$ cat src/rtl/arc4_pkg.sv
// ---------------------------------------------------------------------------
// arc4_pkg
//   Shared definitions for the ARC4 key-scheduling controller:
//     - arc4_ksa_state_t : controller state encoding
//     - S_DEPTH, ADDR_W  : S array geometry (fixed 256 x 8)
//     - KEY_BYTES_DEFAULT: default secret key length in bytes
//     - kidx_width()     : width of the key-index counter (at least 1 bit)
// ---------------------------------------------------------------------------
package arc4_pkg;

    localparam int S_DEPTH           = 256;
    localparam int ADDR_W            = 8;
    localparam int KEY_BYTES_DEFAULT = 3;

    typedef enum logic [3:0] {
        IDLE,
        INIT,
        RD_I,
        WAIT_I,
        RD_J,
        WAIT_J,
        SWAP_J,
        SWAP_I,
        DONE
    } arc4_ksa_state_t;

    // A one-byte key still needs a 1-bit index so the counter stays legal.
    function automatic int kidx_width(input int n);
        return (n > 1) ? $clog2(n) : 1;
    endfunction

endpackage

$ cat src/rtl/arc4_key_sel.sv
// ---------------------------------------------------------------------------
// arc4_key_sel
//   Combinational selection of one key byte by key index. Key byte 0 is the
//   most significant byte of the key vector.
// Ports:
//   key      in  8*KEY_BYTES  latched secret key
//   idx      in  KIDX_W       key byte index (0..KEY_BYTES-1)
//   key_byte out 8            selected key byte
// ---------------------------------------------------------------------------
module arc4_key_sel
    import arc4_pkg::*;
#(
    parameter int KEY_BYTES = KEY_BYTES_DEFAULT,
    parameter int KIDX_W    = kidx_width(KEY_BYTES)
) (
    input  logic [8*KEY_BYTES-1:0] key,
    input  logic [KIDX_W-1:0]      idx,
    output logic [7:0]             key_byte
);

    logic [7:0] key_bytes [KEY_BYTES];

    generate
        for (genvar gi = 0; gi < KEY_BYTES; gi++) begin : g_byte
            assign key_bytes[gi] = key[8*(KEY_BYTES-gi)-1 -: 8];
        end
    endgenerate

    // Explicit compare per byte keeps non-power-of-two key lengths safe.
    always_comb begin
        key_byte = 8'h00;
        for (int b = 0; b < KEY_BYTES; b++) begin
            if (idx == KIDX_W'(b)) begin
                key_byte = key_bytes[b];
            end
        end
    end

endmodule

$ cat src/rtl/arc4_ksa_fsm.sv
// ---------------------------------------------------------------------------
// arc4_ksa_fsm
//   ARC4 key-scheduling controller. Optionally fills the S RAM with the
//   identity permutation, then runs the 256-step KSA swap loop against a
//   single-port 256x8 RAM whose read data arrives one cycle after the
//   address. Each KSA step takes 6 cycles:
//     RD_I -> WAIT_I -> RD_J -> WAIT_J -> SWAP_J -> SWAP_I
//
//   Build option: define ARC4_INIT_PHASE_EN to include the INIT phase
//   (256 writes s[i]=i). Without it the RAM must be preloaded with the
//   identity permutation and IDLE goes straight to RD_I.
//
// Ports:
//   clock    in   1            system clock, rising edge
//   reset_n  in   1            asynchronous active-low reset
//   start    in   1            begin request, sampled only in IDLE
//   key      in   8*KEY_BYTES  secret key, latched on accepted start
//   finish   out  1            one-cycle pulse when S is complete
//   busy     out  1            high from accepted start through finish
//   address  out  8            S RAM address
//   data     out  8            S RAM write data
//   s_wren   out  1            S RAM write enable
//   s_q      in   8            S RAM read data (1-cycle latency)
// ---------------------------------------------------------------------------
module arc4_ksa_fsm
    import arc4_pkg::*;
#(
    parameter int KEY_BYTES = KEY_BYTES_DEFAULT
) (
    input  logic                   clock,
    input  logic                   reset_n,
    input  logic                   start,
    input  logic [8*KEY_BYTES-1:0] key,
    output logic                   finish,
    output logic                   busy,
    output logic [ADDR_W-1:0]      address,
    output logic [7:0]             data,
    output logic                   s_wren,
    input  logic [7:0]             s_q
);

    localparam int                KIDX_W   = kidx_width(KEY_BYTES);
    localparam logic [ADDR_W-1:0] LAST_IDX = ADDR_W'(S_DEPTH - 1);

    arc4_ksa_state_t        state_reg, state_next;
    logic [ADDR_W-1:0]      i_reg, i_next;
    logic [ADDR_W-1:0]      j_reg, j_next;
    logic [KIDX_W-1:0]      k_reg, k_next;
    logic [7:0]             si_reg, si_next;
    logic [7:0]             sj_reg, sj_next;
    logic [8*KEY_BYTES-1:0] key_reg, key_next;
    logic [7:0]             key_byte;

    arc4_key_sel #(
        .KEY_BYTES (KEY_BYTES),
        .KIDX_W    (KIDX_W)
    ) u_key_sel (
        .key      (key_reg),
        .idx      (k_reg),
        .key_byte (key_byte)
    );

    always_ff @(posedge clock or negedge reset_n) begin
        if (!reset_n) begin
            state_reg <= IDLE;
            i_reg     <= '0;
            j_reg     <= '0;
            k_reg     <= '0;
            si_reg    <= '0;
            sj_reg    <= '0;
            key_reg   <= '0;
        end else begin
            state_reg <= state_next;
            i_reg     <= i_next;
            j_reg     <= j_next;
            k_reg     <= k_next;
            si_reg    <= si_next;
            sj_reg    <= sj_next;
            key_reg   <= key_next;
        end
    end

    always_comb begin
        state_next = state_reg;
        i_next     = i_reg;
        j_next     = j_reg;
        k_next     = k_reg;
        si_next    = si_reg;
        sj_next    = sj_reg;
        key_next   = key_reg;
        address    = '0;
        data       = '0;
        s_wren     = 1'b0;

        case (state_reg)
            IDLE: begin
                if (start) begin
                    key_next = key;
                    i_next   = '0;
                    j_next   = '0;
                    k_next   = '0;
`ifdef ARC4_INIT_PHASE_EN
                    state_next = INIT;
`else
                    state_next = RD_I;
`endif
                end
            end
`ifdef ARC4_INIT_PHASE_EN
            INIT: begin
                address = i_reg;
                data    = i_reg;
                s_wren  = 1'b1;
                i_next  = i_reg + 8'd1;   // wraps to 0 after the last entry
                if (i_reg == LAST_IDX) begin
                    state_next = RD_I;
                end
            end
`endif
            RD_I: begin
                address    = i_reg;
                state_next = WAIT_I;
            end
            WAIT_I: begin
                address    = i_reg;
                state_next = RD_J;
            end
            RD_J: begin
                // s_q holds s[i]; the new j is presented to the RAM right away.
                si_next    = s_q;
                j_next     = j_reg + s_q + key_byte;
                address    = j_next;
                state_next = WAIT_J;
            end
            WAIT_J: begin
                address    = j_reg;
                state_next = SWAP_J;
            end
            SWAP_J: begin
                // s_q holds s[j]; when i==j it equals si, so the swap is a no-op.
                sj_next    = s_q;
                address    = j_reg;
                data       = si_reg;
                s_wren     = 1'b1;
                state_next = SWAP_I;
            end
            SWAP_I: begin
                address = i_reg;
                data    = sj_reg;
                s_wren  = 1'b1;
                if (i_reg == LAST_IDX) begin
                    state_next = DONE;
                end else begin
                    i_next     = i_reg + 8'd1;
                    k_next     = (k_reg == KIDX_W'(KEY_BYTES - 1)) ? '0 : k_reg + KIDX_W'(1);
                    state_next = RD_I;
                end
            end
            DONE: begin
                state_next = IDLE;
            end
            default: begin
                state_next = IDLE;
            end
        endcase
    end

    assign finish = (state_reg == DONE);
    assign busy   = (state_reg != IDLE);

endmodule

$ cat config.mk
export PLATFORM = ihp-sg13g2
export DESIGN_NAME = arc4_ksa_fsm
export DESIGN_NICKNAME = d
export VERILOG_FILES = /design/src/rtl/arc4_pkg.sv /design/src/rtl/arc4_key_sel.sv /design/src/rtl/arc4_ksa_fsm.sv
export SDC_FILE = /design/constraint.sdc
export NUM_CORES = 1
export LEC_CHECK = 0
export ABC_AREA = 1
export BUFFER_PORTS_ARGS = -buffer_cell sg13g2_buf_2
export CAP_MARGIN = 0
export CORE_AREA = 18 18 147 112
export CTS_CLUSTER_SIZE = 4
export DETAILED_ROUTE_END_ITERATION = 7
export DIE_AREA = 0 0 165 130
export GPL_TIMING_DRIVEN = 0
export PLACE_DENSITY = 0.79
export SLEW_MARGIN = 20
export SYNTH_ARGS = -nofsm -noshare
export SYNTH_HDL_FRONTEND = slang
export SYNTH_SLANG_ARGS = --single-unit
$ cat constraint.sdc
create_clock -name clock -period 1.6 [get_ports clock]
set_input_delay 0.16 -clock clock [delete_from_list [all_inputs] [get_ports clock]]
set_output_delay 0.16 -clock clock [all_outputs]
set_load 0.05 [all_outputs]
==> run metrics, run 1 <==
wire length on Metal2 between 6 and 7 mm; Mapped Cells ~380; total die area between 20,000 and 25,000 um^2; Clk network pwr share ~16%; violated checks fanout limit, setup timing; Worst Hold Path Cells 2; Largest register FFs 24; Setup crit start kind register; outcome complete, but fails checks; Synth area leaders dfrbpq_1 51%, nand2_1 9.8%, o21ai_1 7.0%; Placed Instance Area 6590 um^2; synthesis warning total 1; Hold Crit Class input pin to register; DR WL/cell approximately 25 um; CP bufs+invs 3; Reg area between 3000 and 4000 um^2; Starting Density approximately half; clock skew between 8 and 9 ps; DR WL Metal3 around 6 mm; RSZ-0062 raised after global routing true; RR Endpoint j_reg[6]$_DFFE_PN0P_; Placed Instances 456; post-synthesis cell area 5940 um^2; I/O Buffers 53; Metal4 wire length around 930 um; most used flip-flop cell after synthesis dfrbpq_1; Final min period about 2100 ps; Fillers between 500 and 600; library cells used by synthesis 26; # DRC 0; hpwl dp approximately 9.5 mm; CP Class register to output port; Root Driver buf_4; Num CTS Buffers 17; FF-to-FF path depth 17; #FFs+latches synth 62; first drt pass iteration count 4; max-slew headroom at the worst pin around nine tenths; proportion of layout cells with a drive suffix above 1 between 20% and 30%; syn nets 417; Switching Fraction around a third; setup ws final -504 ps; DRT iter0 DRCs between 200 and 250; leakage 297 nW; vias in the first global route between 3,000 and 4,000; final std cells w/o fill around 550; nets about 570; Final Max Tran Viols 0; Seq pwr share between 40% and 50%; Rows 24; max_cap viols 0; tap cell count 0; Longest Clk Path Bufs 2; biggest cell delay along the critical path about 230 ps; syn avg cell area about 16 um^2; Crit path max-delay family simple AND/OR/NAND/NOR gates; worst-skew pair later-pin latency around 340 ps; Clk pin slew, worst setup/hold paths about 30 ps; crit-path max FO 7; Comb power frac between 40% and 50%; Worst Min Path Start key[12]; Worst Max-Slew Pin Slew approximately 260 ps; H-tree levels 4; synthesis-to-finish area growth 32.8%; Post-synth top cells 80 x nand2_1, 62 x dfrbpq_1, 50 x inv_1, 46 x o21ai_1, 24 x nand3_1; Max Used Layer Metal5; largest net degree at the start of global routing 17; initial antenna violation count 0; pre-CTS WS -293 ps; Crit path top cell by count nand2_2; peak supply drop 0.0221 V; All-Layer GR Usage between 8 and 9%; Design Area, Final 7890 um^2; Fmax roughly 480 MHz; setup_tns -2740 ps; Power Internal roughly 0.0054 W; io pins 54; share of the synthesized area in the top cell type just over 50%; total core area roughly 12,000 um^2; Die W ~170 um; Final setup viols 9; Yosys top cell by area dfrbpq_1; first-pass GRT wire length a little under 20 mm; Placer Congestion slightly below 0.5; Final period util 132%; PD cells roughly 1000 nW/um^2; most numerous cell in the Yosys netlist nand2_1; CTS tree done; Die Y-Extent ~130 um; Worst EP arrival 1940 ps; kind of end point of the critical path output port; area of the multi-input gates around 2600 um^2; Data required, critical path around 1400 ps; via count 3,186; drt via density slightly below 6; # diodes 0; Total Power around 0.0082 W; CP cell instances nor2_2 -> buf_8 -> nand2_2 -> nand3_1 -> buf_1 -> a21oi_2 -> nand2_2 -> a21oi_2 -> nand2_2 -> nand3_1 -> nand2_2 -> nand2_2 -> nand2_2 -> nand2_2 -> nand2_1 -> nand2_1 -> nand3_1 -> nand2_2 -> buf_8; worst-path cell with the longest stage delay dfrbpq_2; register area share after synthesis about 51%; Hold Path End key_reg[12]$_DFFE_PN0P_; CTS Sinks between 60 and 70; WL final about 14 mm; Antenna Nets Post-Route 0; r2r startpoint k_reg[0]$_DFFE_PN0P_; GRT Residual Overflow 0; Final Hold Violating Endpoints 0; FF-to-FF setup slack -80 ps; Net Switching between 0.002 and 0.003 W; max-fanout violation count 1
-- worst register-to-register path: stages (launching register included) --
cell and delay, ps:
dfrbpq_2 230, nor2_2 60, buf_8 90, nand2_2 40, nand3_1 130, xnor2_1 160
nor2_2 100, a21oi_2 90, nand2_2 40, nand3_1 120, nand2_2 60, nand2_2 50
nand2_2 40, nor2_1 40, nand3b_1 130, buf_1 90, buf_1 60, nand2_1 30
-- power by group through the flow --
stage	clock [W]	combinational [W]	sequential (W)
floorplan	0	0.00217	0.00328
global placement	0	0.00273	0.00334
detailed placement	0	0.00288	0.00336
CTS	0.00133	0.00318	0.00335
global route	0.00141	0.00382	0.00342
finish	0.00131	0.00350	0.00337
-- final cells by class --
cell class | instances | area share [%]
Timing Repair Buffer | 134 | 17.7
Multi-Input combinational cell | 260 | 33.1
Clock inverter | 2 | 0.138
Clock buffer | 29 | 6.07
Sequential cell | 62 | 38.6
Inverter | 52 | 3.80
Buffer | 6 | 0.575
-- cells in the final DEF (no fill, tap or decap), types with 14 or more instances in the layout --
master         instances
nand2_1               73
buf_1                 68
dfrbpq_1              58
buf_2                 50
inv_1                 49
o21ai_1               46
nand3_1               24
mux2_1                22
buf_8                 22
dlygate4sd3_1         20
nand2_2               14
-- worst max-delay path by stage --
stage | to | startpoint | cells past startpoint | slack, ps
finish | address[7] | k_reg[0]$_DFFE_PN0P_ | 19 | -500
global route | address[7] | k_reg[1]$_DFFE_PN0P_ | 17 | -710
CTS | address[7] | k_reg[0]$_DFFE_PN0P_ | 15 | -490
detailed placement | address[7] | k_reg[0]$_DFFE_PN0P_ | 17 | -290
global placement | address[7] | k_reg[0]$_DFFE_PN0P_ | 15 | -170
floorplan | address[6] | k_reg[0]$_DFFE_PN0P_ | 14 | -40
-- metal layers --
metal | vias to the layer above | global-route usage (%)
Metal1 | 1608 | -
Metal2 | 1457 | 19.1
Metal3 | 119 | 14.2
Metal4 | 2 | 0
Metal5 | - | 0
-- per-stage QoR --
stage	hold WS, ps	utilization, %
2_1_floorplan	257	-
5_1_grt	1.36	67.6
4_1_cts	0.686	63.8
6_report	23.3	67.6
3_5_place_dp	283	56.5
3_3_place_gp	278	55.2
-- timing repair --
item / 4_1_cts / 5_1_grt
setup buffers: 16 / 24
endpoints found under the setup margin: 26 / 35
hold buffers: 9 / 11
pin swaps: 16 / 16
gates resized for setup: 24 / 17
hold endpoints to repair: 9 / 11
-- cell families (layout without fill, tap and decap cells) --
group           after synthesis  count (layout)  share of synthesized area (%)
compound gates               68              68                           10.9
mux                          22              22                           6.72
flops                        62              62                           51.1
buf+inv                      60             223                           5.90
simple gates                154             154                           21.4
xor+xnor                     16              16                           3.91
Note: power is estimated with default switching activity, not from simulation.
==> run 2: changes to the inputs <==
--- a/config.mk
+++ b/config.mk
@@ -8,13 +8,14 @@
 export ABC_AREA = 1
 export BUFFER_PORTS_ARGS = -buffer_cell sg13g2_buf_2
 export CAP_MARGIN = 0
-export CORE_AREA = 18 18 147 112
+export CORE_AREA = 35 35 165 130
 export CTS_CLUSTER_SIZE = 4
 export DETAILED_ROUTE_END_ITERATION = 7
-export DIE_AREA = 0 0 165 130
+export DIE_AREA = 0 0 200 165
 export GPL_TIMING_DRIVEN = 0
-export PLACE_DENSITY = 0.79
+export PLACE_DENSITY = 0.82
 export SLEW_MARGIN = 20
 export SYNTH_ARGS = -nofsm -noshare
 export SYNTH_HDL_FRONTEND = slang
+export SYNTH_HIERARCHICAL = 1
 export SYNTH_SLANG_ARGS = --single-unit
==> run 2 against run 1 <==
Compared with the run above:
- the run still ends with fanout limit, setup timing unresolved
- global-route usage decreased by 2.0 points
- setup slack worse by 170 ps
- cell count up 2.8%
- via count increased by 1.9%
- synthesized cell count grew 2.9%
- final area rose by 0.99%
- routed wire length increased by 11%
- non-clock buffer count rose by 4
- sequential power barely moved
- utilization grew 0.16 points
- critical path type unchanged
- largest cell class unchanged
==> run metrics, run 2 <==
outcome complete, but fails checks (unchanged); violated checks fanout limit, setup timing (unchanged); syn avg cell area 15.4 um^2 (was 15.6 um^2); Root Driver buf_4 (unchanged); Die W 200 um (was 165 um); Clk network pwr share 15.8% (was 16.0%); CTS Sinks 62 (unchanged); Rows 24 (unchanged); setup ws final -677 ps (was -504 ps); I/O Buffers 53 (unchanged); tap cell count 0 (unchanged); Power Internal 0.00543 W (was 0.00542 W); most used flip-flop cell after synthesis dfrbpq_1 (unchanged); Comb power frac 43.6% (was 42.7%); Placer Congestion 0.498 (was 0.482); #FFs+latches synth 62 (unchanged); DRT iter0 DRCs 197 (was 214); largest net degree at the start of global routing 17 (unchanged); hpwl dp 10.9 mm (was 9.55 mm); Final period util 142% (was 132%); clock skew 3.40 ps (was 8.00 ps); FF-to-FF path depth 24 (was 17); Mapped Cells 393 (was 382); Synth area leaders dfrbpq_1 50%, nand2_1 11%, mux2_1 7.2% (was dfrbpq_1 51%, nand2_1 9.8%, o21ai_1 7.0%); Largest register FFs 24 (unchanged); first drt pass iteration count 4 (unchanged); Data required, critical path 1440 ps (about the same); Worst Hold Path Cells 2 (unchanged); worst-skew pair later-pin latency 340 ps (about the same); Setup crit start kind register (unchanged); WL final 15.0 mm (was 13.6 mm); io pins 54 (unchanged); leakage 294 nW (was 297 nW); Starting Density 51.3% (was 50.9%); CTS tree done (unchanged); post-synthesis cell area 6040 um^2 (was 5940 um^2); Yosys top cell by area dfrbpq_1 (unchanged); drt via density 5.80 (was 5.85); Final setup viols 14 (was 9); vias in the first global route 3,278 (was 3,071); CP Class register to output port (unchanged); most numerous cell in the Yosys netlist nand2_1 (unchanged); Total Power 0.00827 W (was 0.00819 W); proportion of layout cells with a drive suffix above 1 21.1% (was 21.7%); peak supply drop 0.0300 V (was 0.0221 V); Antenna Nets Post-Route 0 (unchanged); Worst Max-Slew Pin Slew 762 ps (was 257 ps); PD cells 1040 nW/um^2 (about the same); Num CTS Buffers 17 (unchanged); Worst EP arrival 2120 ps (was 1940 ps); register area share after synthesis 50.3% (was 51.1%); total core area 11,800 um^2 (was 11,700 um^2); nets 583 (was 568); Fmax 439 MHz (was 475 MHz); Die Y-Extent 165 um (was 130 um); synthesis-to-finish area growth 32.0% (was 32.8%); Core Util, Final 67.7% (was 67.6%); Final Hold Violating Endpoints 0 (unchanged); Final min period 2280 ps (was 2100 ps); DR WL/cell 26.9 um (was 24.9 um); kind of end point of the critical path output port (unchanged); Fillers 573 (was 553); Reg area 3040 um^2 (unchanged); Seq pwr share 40.6% (was 41.2%); Clk pin slew, worst setup/hold paths 30 ps (about the same); synthesis warning total 4 (was 1); # DRC 0 (unchanged); share of the synthesized area in the top cell type 50.3% (was 51.1%); most common cell after layout, fill and taps aside nand2_1 (unchanged); Post-synth top cells 92 x nand2_1, 62 x dfrbpq_1, 52 x inv_1, 45 x o21ai_1, 31 x nand3_1 (was 80 x nand2_1, 62 x dfrbpq_1, 50 x inv_1, 46 x o21ai_1, 24 x nand3_1); Hold Crit Class input pin to register (unchanged); most frequent cells in the layout 88 x nand2_1, 73 x buf_1, 58 x dfrbpq_1 (was 73 x nand2_1, 68 x buf_1, 58 x dfrbpq_1); max_cap viols 0 (unchanged); first-pass GRT wire length 22.5 mm (was 19.7 mm); H-tree levels 4 (unchanged); All-Layer GR Usage 6.21% (was 8.22%); area of the multi-input gates 2630 um^2 (was 2610 um^2); Longest Clk Path Bufs 2 (unchanged); total die area 33,000 um^2 (was 21,500 um^2); max-fanout violation count 1 (unchanged); initial antenna violation count 0 (unchanged); RSZ-0062 raised after global routing true (unchanged); GRT Residual Overflow 0 (unchanged); crit-path max FO 5 (was 7); via count 3,246 (was 3,186); max-slew headroom at the worst pin 69.6% (was 89.8%); syn nets 428 (was 417); library cells used by synthesis 26 (unchanged); Final Max Tran Viols 0 (unchanged); Switching Fraction 34.4% (was 33.8%); # diodes 0 (unchanged); Net Switching 0.00284 W (was 0.00276 W)
[run 2: changes by cell type in the layout (fill, tap and decap cells not counted), sizes merged, moves of 5 or more]
cell	delta
nand3	+7
a22oi	-5
nand2	+11
dlygate4sd3	-8
nand2b	-7
buf	+12
[run 2: per-layer routing]
layer | global-route usage [%] | vias to the layer above | wire [um]
Metal1 | - | 1665 | -
Metal2 | 15.1 | 1441 | 7450
Metal3 | 9.93 | 140 | 6630
Metal4 | 0.392 | 0 | 963
Metal5 | 0 | - | 0
[run 2: final cells by class]
| class | count | area share, % |
|---|---|---|
| timing repair buffer | 138 | 18.0 |
| sequential | 62 | 38.2 |
| buffer | 6 | 0.615 |
| clock inverter | 2 | 0.137 |
| inverter | 55 | 3.99 |
| multi-input combinational | 268 | 33.1 |
| clock buffer | 29 | 6.01 |
[run 2: through the flow]
step | setup TNS (ps) | setup slack, ps | hold WS, ps | cells | cell area, um^2
2_1_floorplan | -711 | -250 | 257 | 393 | 6040
3_3_place_gp | -2020 | -430 | 277 | 446 | 6520
3_5_place_dp | -7230 | -672 | 282 | 466 | 6670
4_1_cts | -4720 | -584 | 0.113 | 563 | 7830
5_1_grt | -6740 | -865 | 0.590 | 560 | 7970
6_report | -4630 | -677 | 16.4 | 560 | 7970
[run 2: cell families after synthesis]
family          synth area share [%]
buf+inv                         6.70
simple gates                    22.1
flops                           50.3
xor+xnor                        3.85
compound gates                  9.86
mux                             7.21
[run 2: power by group through the flow]
stage,Combinational (W),Clock (W),Sequential [W]
6_report,0.00360,0.00130,0.00336
4_1_cts,0.00351,0.00132,0.00335
3_5_place_dp,0.00284,0,0.00336
5_1_grt,0.00389,0.00139,0.00341
3_3_place_gp,0.00267,0,0.00334
2_1_floorplan,0.00211,0,0.00327
[run 2: what timing repair did]
action                     in CTS  in global routing
gates resized for setup        41                 16
hold buffers                    2                 10
setup buffers                  77                 27
pin swaps                      25                 16
setup endpoints to repair      37                 37
hold endpoints to repair        2                 10
[run 2: path summary, 6_finish.rpt]
path                                       start                      to  slack (ps)
max                         k_reg[1]$_DFFE_PN0P_              address[7]        -680
min                                       key[3]  key_reg[3]$_DFFE_PN0P_          20
max reg2reg                 k_reg[1]$_DFFE_PN0P_    j_reg[7]$_DFFE_PN0P_        -610
min reg2reg                sj_reg[7]$_DFFE_PN0P_   sj_reg[7]$_DFFE_PN0P_         290
max in group asynchronous                reset_n    i_reg[3]$_DFFE_PN0P_         850
min in group asynchronous                reset_n    j_reg[0]$_DFFE_PN0P_         350
[run 2: worst max-delay path, stage by stage, from the launching register on]
cell and delay [ps]:
dfrbpq_2 190, buf_8 80, nor2_2 100, nand2_1 70
nand3_1 60, inv_1 60, o21ai_1 120, nand3_1 160
o21ai_1 160, nand2_1 110, nand2_2 60, nand2_2 50
nand2_2 40, nand2_2 50, nand2_2 40, nand2_2 70
nand3_1 50, nand3_1 150, nand2_2 60, buf_8 90
==> run 3: changes to the inputs <==
--- a/config.mk
+++ b/config.mk
@@ -8,10 +8,10 @@
 export ABC_AREA = 1
 export BUFFER_PORTS_ARGS = -buffer_cell sg13g2_buf_2
 export CAP_MARGIN = 0
-export CORE_AREA = 35 35 165 130
+export CORE_AREA = 35 35 113 192
 export CTS_CLUSTER_SIZE = 4
 export DETAILED_ROUTE_END_ITERATION = 7
-export DIE_AREA = 0 0 200 165
+export DIE_AREA = 0 0 148 227
 export GPL_TIMING_DRIVEN = 0
 export PLACE_DENSITY = 0.82
 export SLEW_MARGIN = 20
==> constraint.sdc (replaced) <==
create_clock -name clock -period 1.6 [get_ports clock]
set_input_delay 0.08 -clock clock [delete_from_list [all_inputs] [get_ports clock]]
set_output_delay 0.08 -clock clock [all_outputs]
set_load 0.05 [all_outputs]
==> run 3 against run 2 <==
Compared with the run above:
- the run still ends with fanout limit, setup timing unresolved
- clock power is 68% higher
- sequential power hardly changed
- register-to-register slack worse by 90 ps
- flip-flop and latch count stayed put
- first-iteration DRC count is 45% higher
- count of clock-buffer cells in the layout stayed put
- hold slack better by 8.9 ps
- clock skew is 2.7 ps higher
- final area is 7.8% higher
- global-route usage is 0.62 points higher
- critical path type unchanged
- highest routed layer unchanged
==> run metrics, run 3 (synthesized netlist as in run 2, its figures left out) <==
peak supply drop 0.0136 V (was 0.0300 V); Antenna Nets Post-Route 0 (unchanged); Fillers 498 (was 573); Net Switching 0.00311 W (was 0.00284 W); Data required, critical path 1520 ps (was 1440 ps); proportion of layout cells with a drive suffix above 1 20.0% (was 21.1%); hold_ws 25.3 ps (was 16.4 ps); kind of end point of the critical path output port (unchanged); GRT Residual Overflow 0 (unchanged); Final setup viols 13 (was 14); Num CTS Buffers 17 (unchanged); max-fanout violation count 1 (unchanged); Worst Min Path Start s_q[4] (was key[3]); Final Hold Violating Endpoints 0 (unchanged); Root Driver buf_8 (was buf_4); Fmax 430 MHz (was 439 MHz); Seq pwr share 36.4% (was 40.6%); Placed Instances 466 (unchanged); r2r startpoint k_reg[0]$_DFFE_PN0P_ (was k_reg[1]$_DFFE_PN0P_); FF-to-FF setup slack -700 ps (was -610 ps); Clk network pwr share 23.7% (was 15.8%); most common cell after layout, fill and taps aside nand2_1 (unchanged); I/O Buffers 53 (unchanged); violated checks fanout limit, setup timing (unchanged); max_cap viols 0 (unchanged); tap cell count 0 (unchanged); Worst Max-Slew Pin Slew 691 ps (was 762 ps); RR Endpoint j_reg[7]$_DFFE_PN0P_ (unchanged); DR WL/cell 29.4 um (was 26.9 um); via count 3,643 (was 3,246); Comb power frac 39.9% (was 43.6%); Longest Clk Path Bufs 2 (unchanged); final std cells w/o fill 586 (was 560); FF-to-FF path depth 26 (was 24); pre-CTS WS -589 ps (was -672 ps); area of the multi-input gates 2640 um^2 (was 2630 um^2); vias in the first global route 3,298 (was 3,278); DRT iter0 DRCs 285 (was 197); Clk pin slew, worst setup/hold paths 30 ps (about the same); # diodes 0 (unchanged); H-tree levels 4 (unchanged); CTS tree done (unchanged); Rows 40 (was 24); io pins 54 (unchanged); leakage 278 nW (was 294 nW); most frequent cells in the layout 85 x nand2_1, 82 x buf_1, 60 x dfrbpq_1 (was 88 x nand2_1, 73 x buf_1, 58 x dfrbpq_1); Hold Crit Class input pin to register (unchanged); first drt pass iteration count 4 (unchanged); Placer Congestion 0.518 (was 0.498); CTS Sinks 62 (unchanged); largest net degree at the start of global routing 17 (unchanged); Largest register FFs 24 (unchanged); worst-skew pair later-pin latency 290 ps (was 340 ps); total die area 33,600 um^2 (was 33,000 um^2); nets 609 (was 583); crit-path max FO 4 (was 5); PD cells 1080 nW/um^2 (was 1040 nW/um^2); Final min period 2320 ps (was 2280 ps); Worst Hold Path Cells 3 (was 2); # DRC 0 (unchanged); clock skew 6.14 ps (was 3.40 ps); RSZ-0062 raised after global routing true (unchanged); Starting Density 51.3% (unchanged); hpwl dp 11.0 mm (was 10.9 mm); Die Y-Extent 227 um (was 165 um); outcome complete, but fails checks (unchanged); Power Internal 0.00614 W (was 0.00543 W); initial antenna violation count 0 (unchanged); Final Max Tran Viols 0 (unchanged); first-pass GRT wire length 24.6 mm (was 22.5 mm); All-Layer GR Usage 6.83% (was 6.21%); WL final 17.2 mm (was 15.0 mm); drt via density 6.22 (was 5.80); total core area 11,800 um^2 (unchanged); Final period util 145% (was 142%); setup ws final -724 ps (was -677 ps); synthesis-to-finish area growth 42.2% (was 32.0%); max-slew headroom at the worst pin 72.4% (was 69.6%); Setup crit start kind register (unchanged); Worst EP arrival 2240 ps (was 2120 ps); Reg area 3040 um^2 (about the same); Die W 148 um (was 200 um); Switching Fraction 33.6% (was 34.4%); CP Class register to output port (unchanged); Hold Path End si_reg[4]$_DFFE_PN0P_ (was key_reg[3]$_DFFE_PN0P_)
==> run 3: changes by cell type in the layout (fill, tap and decap cells not counted), moves of 5 or more <==
| cell | delta |
|---|---|
| buf_8 | -21 |
| dlygate4sd3_1 | +18 |
| buf_16 | +16 |
| buf_1 | +9 |
| buf_2 | +5 |
==> run 3: worst max-delay path by stage <==
stage	slack [ps]	depth (start not counted)	end	from
5_1_grt	-870	20	address[7]	k_reg[0]$_DFFE_PN0P_
3_3_place_gp	-420	19	address[7]	k_reg[0]$_DFFE_PN0P_
3_5_place_dp	-590	20	address[7]	k_reg[1]$_DFFE_PN0P_
2_1_floorplan	-170	17	address[6]	k_reg[1]$_DFFE_PN0P_
4_1_cts	-520	22	address[7]	k_reg[1]$_DFFE_PN0P_
6_report	-720	22	address[7]	k_reg[0]$_DFFE_PN0P_
==> run 3: metal layers <==
layer   track usage (%)  vias to the layer above  routed length [um]  share of wire (%)
Metal5                0                        -                   0                  0
Metal4             1.34                        0                2160                 13
Metal3             8.38                      281                5970                 35
Metal2             18.9                     1655                9090                 53
Metal1                -                     1707                   -                  -
==> run 3: critical path, stage by stage, from the launching register on <==
cell	delay [ps]
dfrbpq_2	230
inv_4	40
nor2_2	100
buf_1	110
nand2_2	40
nand3_1	70
inv_2	50
o21ai_1	140
buf_2	130
a21oi_2	40
o21ai_1	160
nand2_1	110
nand2_2	60
nand2_2	50
nand2_2	50
nand2_2	60
nand2_2	50
nand2_2	60
nand3_1	50
nand3_1	120
buf_1	110
nand2_2	40
buf_8	90
==> run 3: cell type report <==
cell class              instances  area share [%]
plain buffers                   6           0.550
clock buffers                  29            9.74
clock inverters                 2           0.127
inverters                      55            3.64
multi-input cells             268            30.8
flip-flops and latches         62            35.4
repair buffers                164            19.8
==> run 3: metrics by stage <==
stage / utilization, % / total power (W) / TNS, ps / area [um^2]
floorplan: - / 0.00537 / -378 / 6040
global placement: 55.5 / 0.00599 / -2120 / 6520
detailed placement: 56.7 / 0.00618 / -6460 / 6670
CTS: 72.1 / 0.00893 / -3970 / 8480
global route: 73.0 / 0.00967 / -8030 / 8580
finish: 73.0 / 0.00925 / -6170 / 8580
==> run 3: timing repair <==
action                                  4_1_cts  5_1_grt
endpoints found under the setup margin       37       36
hold buffers                                 30        0
hold endpoints to repair                     32        0
pin swaps                                    17       15
resized for setup                            32       12
setup buffers                                52       14
==> run 3: power by group through the flow <==
stage          registers, W  clock network, W  logic [W]
2_1_floorplan       0.00327                 0    0.00211
5_1_grt             0.00342           0.00227    0.00398
4_1_cts             0.00334           0.00219    0.00341
3_5_place_dp        0.00336                 0    0.00283
3_3_place_gp        0.00333                 0    0.00266
6_report            0.00337           0.00219    0.00369
